$ cat src/rtl/core_wb_pkg.sv
// core_wb_pkg: shared types and helpers for the core-to-Wishbone bridge.
//
// Contents:
//   state_t     - bridge FSM states (IDLE, BUS, RESP)
//   ERR_FILL    - fill bit replicated across rsp_rdata on a watchdog timeout
//   grant_width - bits needed for a port index, never less than 1
package core_wb_pkg;

    typedef enum logic [1:0] {
        IDLE = 2'd0,
        BUS  = 2'd1,
        RESP = 2'd2
    } state_t;

    // Replicated to DATA_WIDTH at the use site so the package stays width-agnostic.
    localparam logic ERR_FILL = 1'b1;

    function automatic int grant_width(input int n);
        int w;
        w = 1;
        while ((1 << w) < n) begin
            w = w + 1;
        end
        return w;
    endfunction

endpackage

$ cat src/rtl/core_wb_rr_arbiter.sv
// core_wb_rr_arbiter: combinational round-robin arbiter.
//
// The search starts one past the previous winner and wraps modulo NUM_PORTS,
// so the port granted last has the lowest priority next time.
//
// Ports:
//   i_req        [NUM_PORTS-1:0] request vector
//   i_last_grant [GW-1:0]        index of the previous winner
//   o_grant      [GW-1:0]        index of the winner (meaningful when o_any=1)
//   o_any                        at least one request is present
module core_wb_rr_arbiter
    import core_wb_pkg::*;
#(
    parameter int NUM_PORTS = 2,
    parameter int GW        = grant_width(NUM_PORTS)
) (
    input  logic [NUM_PORTS-1:0] i_req,
    input  logic [GW-1:0]        i_last_grant,
    output logic [GW-1:0]        o_grant,
    output logic                 o_any
);

    always_comb begin
        int w_idx;
        w_idx   = 0;
        o_grant = i_last_grant;
        o_any   = |i_req;
        // Walk from the farthest offset down to the nearest one; the nearest
        // requesting port is written last and therefore wins.
        for (int i = NUM_PORTS; i >= 1; i--) begin
            w_idx = (int'(i_last_grant) + i) % NUM_PORTS;
            if (i_req[w_idx[GW-1:0]]) begin
                o_grant = w_idx[GW-1:0];
            end
        end
    end

endmodule

$ cat src/rtl/core_wb_bridge.sv
// core_wb_bridge: multiplexes NUM_PORTS core request channels onto a single
// Wishbone classic master port.
//
// Flow: IDLE picks a port round-robin and latches its request, BUS drives the
// Wishbone cycle until wb_ack, RESP pulses req_ready for the granted port.
//
// Optional feature: define CORE_WB_TIMEOUT_EN to compile in a watchdog that
// ends a BUS phase after TIMEOUT_CYCLES cycles without wb_ack, pulsing
// req_err with req_ready and returning all-ones read data.
//
// Ports:
//   clk, reset                     clock, synchronous active-high reset
//   req_valid/req_we [NUM_PORTS]   per-port request and write flag
//   req_addr/req_wdata             packed per-port address/data, port i in slice i
//   req_ready/req_err [NUM_PORTS]  one-cycle completion / timeout pulses
//   rsp_rdata                      read data, valid while req_ready is high
//   wb_cyc/wb_stb/wb_we            Wishbone controls
//   wb_addr/wb_data_out            Wishbone address and write data
//   wb_data_in/wb_ack              Wishbone read data and acknowledge
//   dbg_state                      current FSM state for observation
//
// Handshake: a requester holds req_valid/we/addr/wdata until its req_ready
// pulse; the bridge latches them at grant, so dropping req_valid during BUS
// does not abort the cycle. A req_valid seen in IDLE is always a new request.
module core_wb_bridge
    import core_wb_pkg::*;
#(
    parameter int ADDR_WIDTH     = 32,
    parameter int DATA_WIDTH     = 32,
    parameter int NUM_PORTS      = 2,
    parameter int TIMEOUT_CYCLES = 255
) (
    input  logic                             clk,
    input  logic                             reset,
    input  logic [NUM_PORTS-1:0]             req_valid,
    input  logic [NUM_PORTS-1:0]             req_we,
    input  logic [NUM_PORTS*ADDR_WIDTH-1:0]  req_addr,
    input  logic [NUM_PORTS*DATA_WIDTH-1:0]  req_wdata,
    output logic [NUM_PORTS-1:0]             req_ready,
    output logic [NUM_PORTS-1:0]             req_err,
    output logic [DATA_WIDTH-1:0]            rsp_rdata,
    output logic                             wb_cyc,
    output logic                             wb_stb,
    output logic                             wb_we,
    output logic [ADDR_WIDTH-1:0]            wb_addr,
    output logic [DATA_WIDTH-1:0]            wb_data_out,
    input  logic [DATA_WIDTH-1:0]            wb_data_in,
    input  logic                             wb_ack,
    output state_t                           dbg_state
);

    localparam int            GW          = grant_width(NUM_PORTS);
    // Last grant starts at the top port so port 0 wins first after reset.
    localparam logic [GW-1:0] RESET_GRANT = GW'(NUM_PORTS - 1);

    state_t                  r_state;
    state_t                  w_next;
    logic [GW-1:0]           r_grant;
    logic [GW-1:0]           w_arb_grant;
    logic                    w_arb_any;
    logic                    r_we;
    logic [ADDR_WIDTH-1:0]   r_addr;
    logic [DATA_WIDTH-1:0]   r_wdata;
    logic [DATA_WIDTH-1:0]   r_rdata;
    logic [NUM_PORTS-1:0]    w_port_sel;
    logic                    w_expire;

    core_wb_rr_arbiter #(
        .NUM_PORTS (NUM_PORTS),
        .GW        (GW)
    ) u_arb (
        .i_req        (req_valid),
        .i_last_grant (r_grant),
        .o_grant      (w_arb_grant),
        .o_any        (w_arb_any)
    );

    assign w_port_sel  = NUM_PORTS'(1) << r_grant;
    assign wb_we       = r_we;
    assign wb_addr     = r_addr;
    assign wb_data_out = r_wdata;
    assign rsp_rdata   = r_rdata;
    assign dbg_state   = r_state;

`ifdef CORE_WB_TIMEOUT_EN
    logic [15:0] r_cnt;
    logic        r_err;

    // Expiry is suppressed by a coincident wb_ack so the real completion wins.
    assign w_expire = (r_state == BUS) && !wb_ack &&
                      (r_cnt == 16'(TIMEOUT_CYCLES - 1));
    assign req_err  = ((r_state == RESP) && r_err) ? w_port_sel : '0;

    always_ff @(posedge clk) begin
        if (reset) begin
            r_cnt <= '0;
            r_err <= 1'b0;
        end else begin
            // Held at zero while idle, so it is clear on the first BUS cycle.
            if (r_state == IDLE) begin
                r_cnt <= '0;
            end else if (r_state == BUS) begin
                r_cnt <= r_cnt + 16'd1;
            end
            if ((r_state == BUS) && (w_next == RESP)) begin
                r_err <= w_expire;
            end
        end
    end
`else
    assign w_expire = 1'b0;
    assign req_err  = '0;
`endif

    always_comb begin
        w_next    = r_state;
        wb_cyc    = 1'b0;
        wb_stb    = 1'b0;
        req_ready = '0;
        case (r_state)
            IDLE: begin
                if (w_arb_any) begin
                    w_next = BUS;
                end
            end
            BUS: begin
                wb_cyc = 1'b1;
                wb_stb = 1'b1;
                if (wb_ack || w_expire) begin
                    w_next = RESP;
                end
            end
            RESP: begin
                req_ready = w_port_sel;
                w_next    = IDLE;
            end
            default: begin
                w_next = IDLE;
            end
        endcase
    end

    always_ff @(posedge clk) begin
        if (reset) begin
            r_state <= IDLE;
            r_grant <= RESET_GRANT;
            r_we    <= 1'b0;
            r_addr  <= '0;
            r_wdata <= '0;
            r_rdata <= '0;
        end else begin
            r_state <= w_next;
            if ((r_state == IDLE) && w_arb_any) begin
                r_grant <= w_arb_grant;
                r_we    <= req_we[w_arb_grant];
                r_addr  <= req_addr[w_arb_grant*ADDR_WIDTH +: ADDR_WIDTH];
                r_wdata <= req_wdata[w_arb_grant*DATA_WIDTH +: DATA_WIDTH];
            end
            if (r_state == BUS) begin
                if (wb_ack) begin
                    r_rdata <= wb_data_in;
                end else if (w_expire) begin
                    r_rdata <= {DATA_WIDTH{ERR_FILL}};
                end
            end
        end
    end

endmodule

$ cat config.mk
export PLATFORM = ihp-sg13g2
export DESIGN_NAME = core_wb_bridge
export DESIGN_NICKNAME = d
export VERILOG_FILES = /design/src/rtl/core_wb_pkg.sv /design/src/rtl/core_wb_rr_arbiter.sv /design/src/rtl/core_wb_bridge.sv
export SDC_FILE = /design/constraint.sdc
export NUM_CORES = 1
export LEC_CHECK = 0
export ABC_AREA = 0
export BUFFER_PORTS_ARGS = -buffer_cell sg13g2_buf_2
export CORE_MARGIN = 30
export CORE_UTILIZATION = 45
export CTS_CLUSTER_DIAMETER = 60
export DETAILED_ROUTE_END_ITERATION = 7
export PLACE_DENSITY = 0.83
export RECOVER_POWER = 50
export SLEW_MARGIN = 20
export SYNTH_ARGS = -nofsm -noshare
export SYNTH_HDL_FRONTEND = slang
export SYNTH_HIERARCHICAL = 1
export SYNTH_SLANG_ARGS = --single-unit
export TNS_END_PERCENT = 1
$ cat constraint.sdc
create_clock -name clk -period 1.8 [get_ports clk]
set_input_delay 0.18 -clock clk [delete_from_list [all_inputs] [get_ports clk]]
set_output_delay 0.18 -clock clk [all_outputs]
set_load 0.02 [all_outputs]
* Word level (Yosys, flattened, before mapping)
Index checks and enable logic that the tools add are counted.
Word-level totals: flip-flop bits (word level) 100, input bits 167, output and inout bits 105, word-level logic and storage cells 37
Operators by class: add/subtract/negate cells 2, $lt $le $gt $ge 3, equality and inequality tests 4, shift operators 3, muxes and demuxes 14, reductions and logical operators 5
Operator list (number):
- 64-bit by 7-bit variable part select with 32-bit output | 2
- 32-bit 2-to-1 mux | 1
- 1-bit 2-to-1 mux | 9
- 1-bit by 2-bit less-than comparator with 1-bit output, second input constant | 3
- 2-bit 2-to-1 mux | 3
- 2-bit != test, second input constant | 2
- 2-bit case mux with 2 select lines | 1
- 2-bit AND reduction | 2
- 1-bit adder, second input constant | 2
- 2-bit by 1-bit == test with 1-bit output, second input constant | 1
- 2-bit == test, second input constant | 1
- 2-bit zero test | 1
- 2-bit OR reduction | 1
- 1-bit by 1-bit << shifter with 2-bit output, first input constant | 1
- 1-bit logical AND | 1

* Depth between registers and ports, before layout
depth after elaboration 7, gate-level depth with buffers 8, gate-level depth less buffers 5

* Modules after synthesis
The synthesis kept the hierarchy.
Modules (own cells, without submodules):
- core_wb_bridge | times used 1, cells an instance 486, area each 9393.1 um2, sequential area each 4898.9 um2
- core_wb_rr_arbiter | times used 1, cells an instance 3, area each 32.7 um2, sequential area each 0.0 um2

* Worst setup path after synthesis
Ideal clock, no wire load.
path type reg2reg, start point register r_grant, end point register r_addr[0] (netlist: wb_addr[0]), setup time 0.126 ns, arrival 0.877 ns, required time 1.674 ns, slack 0.797 ns, cell stages (with the launch flop) 8, buffers on the path 3, period minus slack after synthesis 1.003 ns, path through dfrbpq_1 -> mux2_1 -> buf_2 -> buf_8 -> buf_4 -> mux2_1 -> nand3_1 -> o21ai_1
On the way: cells in the longest elaborated chain, start to end 6, elaborated cells on any way between the ends 9, those cells by class 2 x add/sub; 1 x shift; 6 x mux
Ends and longest elaborated chain:
- from (decl) | RTL line core_wb_bridge.sv:58 | logic [GW-1:0] r_grant;
- from (signal assigned) | RTL line core_wb_bridge.sv:154 | r_grant <= w_arb_grant;
- 1-bit adder | RTL line core_wb_rr_arbiter.sv:31 | w_idx = (int'(i_last_grant) + i) % NUM_PORTS;
- 1-bit 2-to-1 mux (not written as such) (2 in series) | RTL line core_wb_rr_arbiter.sv:32 | if (i_req[w_idx[GW-1:0]]) begin
- 1-bit 2-to-1 mux | RTL line core_wb_rr_arbiter.sv:32
- 1-bit 2-to-1 mux * | RTL line core_wb_rr_arbiter.sv:32
- via w_arb_grant | RTL line core_wb_bridge.sv:59 | logic [GW-1:0] w_arb_grant;
- 64-bit by 7-bit variable part select with 32-bit output * | RTL line core_wb_bridge.sv:156 | r_addr <= req_addr[w_arb_grant*ADDR_WIDTH +: ADDR_WIDTH];
- to (signal assigned) | RTL line core_wb_bridge.sv:156
- to (decl) | RTL line core_wb_bridge.sv:62 | logic [ADDR_WIDTH-1:0] r_addr;
Mark *: on every way through the listed nets, which the timed path passes. The rest lies on a longest branch. The select of a mux whose other input is x is not followed. A chain may end at the register's enable or synchronous reset.

* Final worst setup path
start point register r_grant, end point register r_addr[1] (netlist: wb_addr[1])
The elaborated chain is that of the path after synthesis.

==> impl_metrics.py <==
metrics = {
    "logic_synthesis": {
        "synthCells": 489,
        "yosysWarnings": 4,
        "ys_ff_latch": 100,
        "synth.largest_area_cell": "sg13g2_dfrbpq_1",
        "netlist_area_um2": 9430,
        "synth_top_area_share_pct": 52.0,
        "syn_avg_cell_area_um2": 19.3,
        "yosys_most_used_dff": "sg13g2_dfrbpq_1",
        "register_area_share_after_synthesis_pct": 52.0,
        "ys_types": 22,
        "yosys-top-cells-area": "sg13g2_dfrbpq_1, sg13g2_mux2_1, sg13g2_nand3_1",
    },
    "timing": {
        "setup_violations": 0,
        "number_of_max_fanout_violations_in_the_final_report": 1,
        "max_freq_mhz": 776,
        "skew_ps": 3.51,
        "report.final.slew_viol_count": 0,
        "final_period_minus_worst_setup_slack_ps": 1290,
        "tightest_slew_ps": 254,
        "finalHoldViolCount": 0,
        "setup-tns-final_ps": 0,
        "grt_setup_unrepaired": "false",
        "timing.final.crit_share_pct": 71.6,
        "post-route-worst-setup-slack_ps": 512,
        "max_slew_margin_pct": 89.9,
    },
    "layout": {
        "area_growth_pct": 37.1,
        "final_layout_size_suffix_gt1_share_pct": 22.0,
        "instances_no_fill": 897,
        "final_net_count": 1054,
        "num_antenna_cells": 0,
    },
    "status": {
        "violations_in_the_final_reports": "fanout limit",
        "status": "finished, violations left",
    },
    "critical_path": {
        "critPathArrivalTime_ps": 1460,
        "cpMaxStageDelayCell": "sg13g2_mux2_1",
        "crit_type": "reg2reg",
        "worstPathCellList": "mux2_1 -> buf_1 -> buf_1 -> mux2_1 -> nand3_1 -> o21ai_1",
        "cp-end-kind": "register",
        "critPathMaxStageDelay_ps": 250,
        "timing.critical_path.fanout_max": 7,
        "critPathRequiredTime_ps": 1970,
        "start_kind": "register",
    },
    "power": {
        "internal-power_w": 0.00499,
        "p_switching_w": 0.00119,
        "power_switching_share_pct": 19.3,
        "pwr-share-comb_pct": 14.2,
        "clockPowerShare_pct": 32.5,
        "leakage_nw": 559,
        "p_per_area_nw_per_um2": 479,
        "seqPwrFrac_pct": 53.3,
        "irDropWorstVdd_uv": 13100,
    },
    "die": {
        "fp.dieH_um": 205,
        "initial_utilization_pct": 45.4,
        "tapCellCount": 0,
        "fp-row-count": 38,
        "fp.dieW_um": 205,
        "floorplan.io_pins": 272,
        "full_die_area_um2": 41900,
        "coreArea_um2": 20800,
    },
    "placement": {
        "pre_cts_ws_ps": 412,
        "gp_congestion": 0.628,
        "placedCellCount": 868,
        "dp_hpwl_um": 22200,
        "port_buffers": 269,
    },
    "global_routing": {
        "wire_length_of_the_first_global_routing_pass_um": 37100,
        "globalRoute.totalOverflow": 0,
        "grt_usage_pct": 8.16,
        "first_global_vias": 4745,
        "grt_antenna_before_repair": 0,
        "grt_max_degree": 17,
    },
    "drt": {
        "drt_first_iter_violations": 171,
        "wl_metal3_um": 12500,
        "drt_pass1_iterations": 6,
        "routedWlPerCell_um": 29.1,
        "route.vias.total": 4277,
        "route.detailed.drc": 0,
        "drt-metal2-wl_um": 13400,
        "routed_wl_um": 26100,
        "drt.antenna.violating_nets": 0,
        "dr_wl_metal4_um": 156,
        "route.detailed.vias_per_inst": 4.77,
    },
    "clocking": {
        "number_of_clock_sinks_seen_by_cts": 100,
        "h-tree-depth": 4,
        "count_of_hold_fix_buffers_inserted_at_cts": 0,
        "tritoncts.num_buffers": 17,
        "clkSlewWorstSetupHoldPaths_ps": 30,
        "worst_skew_pair.late_latency_ps": 290,
        "post_cts_resize_count": 0,
        "postCtsSetupBuffers": 0,
        "tritoncts": "built",
        "clock_path_buffers": 2,
        "clk_root_buffer_cell": "sg13g2_buf_8",
    },
    "job": {
        "max_cap_viol_count": 0,
    },
    "hold_path": {
        "worstHoldPathType": "in2reg",
    },
}
-- placed cells by master, fill, tap and decap left out, types with 3 or more instances in the layout --
cell	synthesis	routed
sg13g2_buf_1	11	144
sg13g2_buf_16	6	16
sg13g2_buf_2	10	174
sg13g2_buf_4	9	3
sg13g2_dfrbpq_1	100	100
sg13g2_inv_1	69	81
sg13g2_mux2_1	98	98
sg13g2_nand3_1	66	66
sg13g2_nor2b_1	34	34
sg13g2_o21ai_1	66	66
sg13g2_tiehi	1	100
-- kinds of logic (layout without fill, tap and decap cells) --
kind of cell | count (synthesis) | after routing | share of synthesized area [%]
compound gates | 68 | 68 | 6.58
buf+inv | 112 | 420 | 11.8
other cells | 2 | 102 | 0.154
simple gates | 109 | 109 | 10.6
flops | 100 | 100 | 52.0
mux | 98 | 98 | 18.9
-- layout make-up --
type / instances / area (um2)
tie: 102 / 740
sequential: 100 / 4900
inverter: 69 / 376
clock buffer: 17 / 749
clock inverter: 12 / 65.3
fill: 1141 / 7830
timing repair buffer: 322 / 2690
multi-input combinational: 275 / 3400
-- stage by stage --
stage                     utilization, %  hold slack [ps]  total power [W]  cell area, um2
final                               62.2             91.0          0.00619           12900
after global routing                62.2             76.1          0.00640           12900
after CTS                           63.1             82.5          0.00627           13100
after detailed placement            59.2              289          0.00424           12300
after global placement              59.2              286          0.00423           12300
after floorplan                        -              329          0.00393           10200
-- synthesized netlist by cell type, drive strengths merged, types with 2 or more instances --
| master | instances |
|---|---|
| o21ai | 66 |
| nor2 | 2 |
| nand3b | 2 |
| nor2b | 35 |
| dfrbpq | 100 |
| inv | 69 |
| nand3 | 66 |
| buf | 43 |
| nor3 | 2 |
| mux2 | 98 |
-- flip-flops by register name, indices dropped and copies added, names as in the netlist --
name,flops
r_grant,1
wb_we,1
dbg_state,2
wb_addr,32
rsp_rdata,32
wb_data_out,32
-- power by group through the flow --
stage | sequential, W | combinational [W] | clock, W
after floorplan | 0.00342 | 0.000513 | 0
after CTS | 0.00330 | 0.000919 | 0.00205
final | 0.00330 | 0.000878 | 0.00201
after detailed placement | 0.00333 | 0.000912 | 0
after global placement | 0.00332 | 0.000904 | 0
after global routing | 0.00331 | 0.000960 | 0.00213
-- metal layers --
metal / vias up / part of all wire (%) / GRT usage (%)
Metal1: 2404 / - / -
Metal2: 1823 / 51 / 19.2
Metal3: 45 / 48 / 14.0
Metal4: 5 / 0.60 / 0
Metal5: - / 0.15 / 0
-- critical path: cells and delay by family, from the launching register on --
family | cells | cell delay, ps
compound gates | 1 | 50
mux | 2 | 460
simple gates | 1 | 50
buf+inv | 2 | 400
flops | 1 | 200
-- worst paths after layout --
path,startpoint,to,slack [ps],depth (start not counted)
min,reset,r_grant$_SDFFE_PP1P_,90,2
min reg2reg,wb_addr[16]$_SDFFE_PP0P_,wb_addr[16]$_SDFFE_PP0P_,290,2
max,r_grant$_SDFFE_PP1P_,wb_addr[1]$_SDFFE_PP0P_,510,6
max reg2reg,r_grant$_SDFFE_PP1P_,wb_addr[1]$_SDFFE_PP0P_,510,6
(Power assumes the default switching activity.)
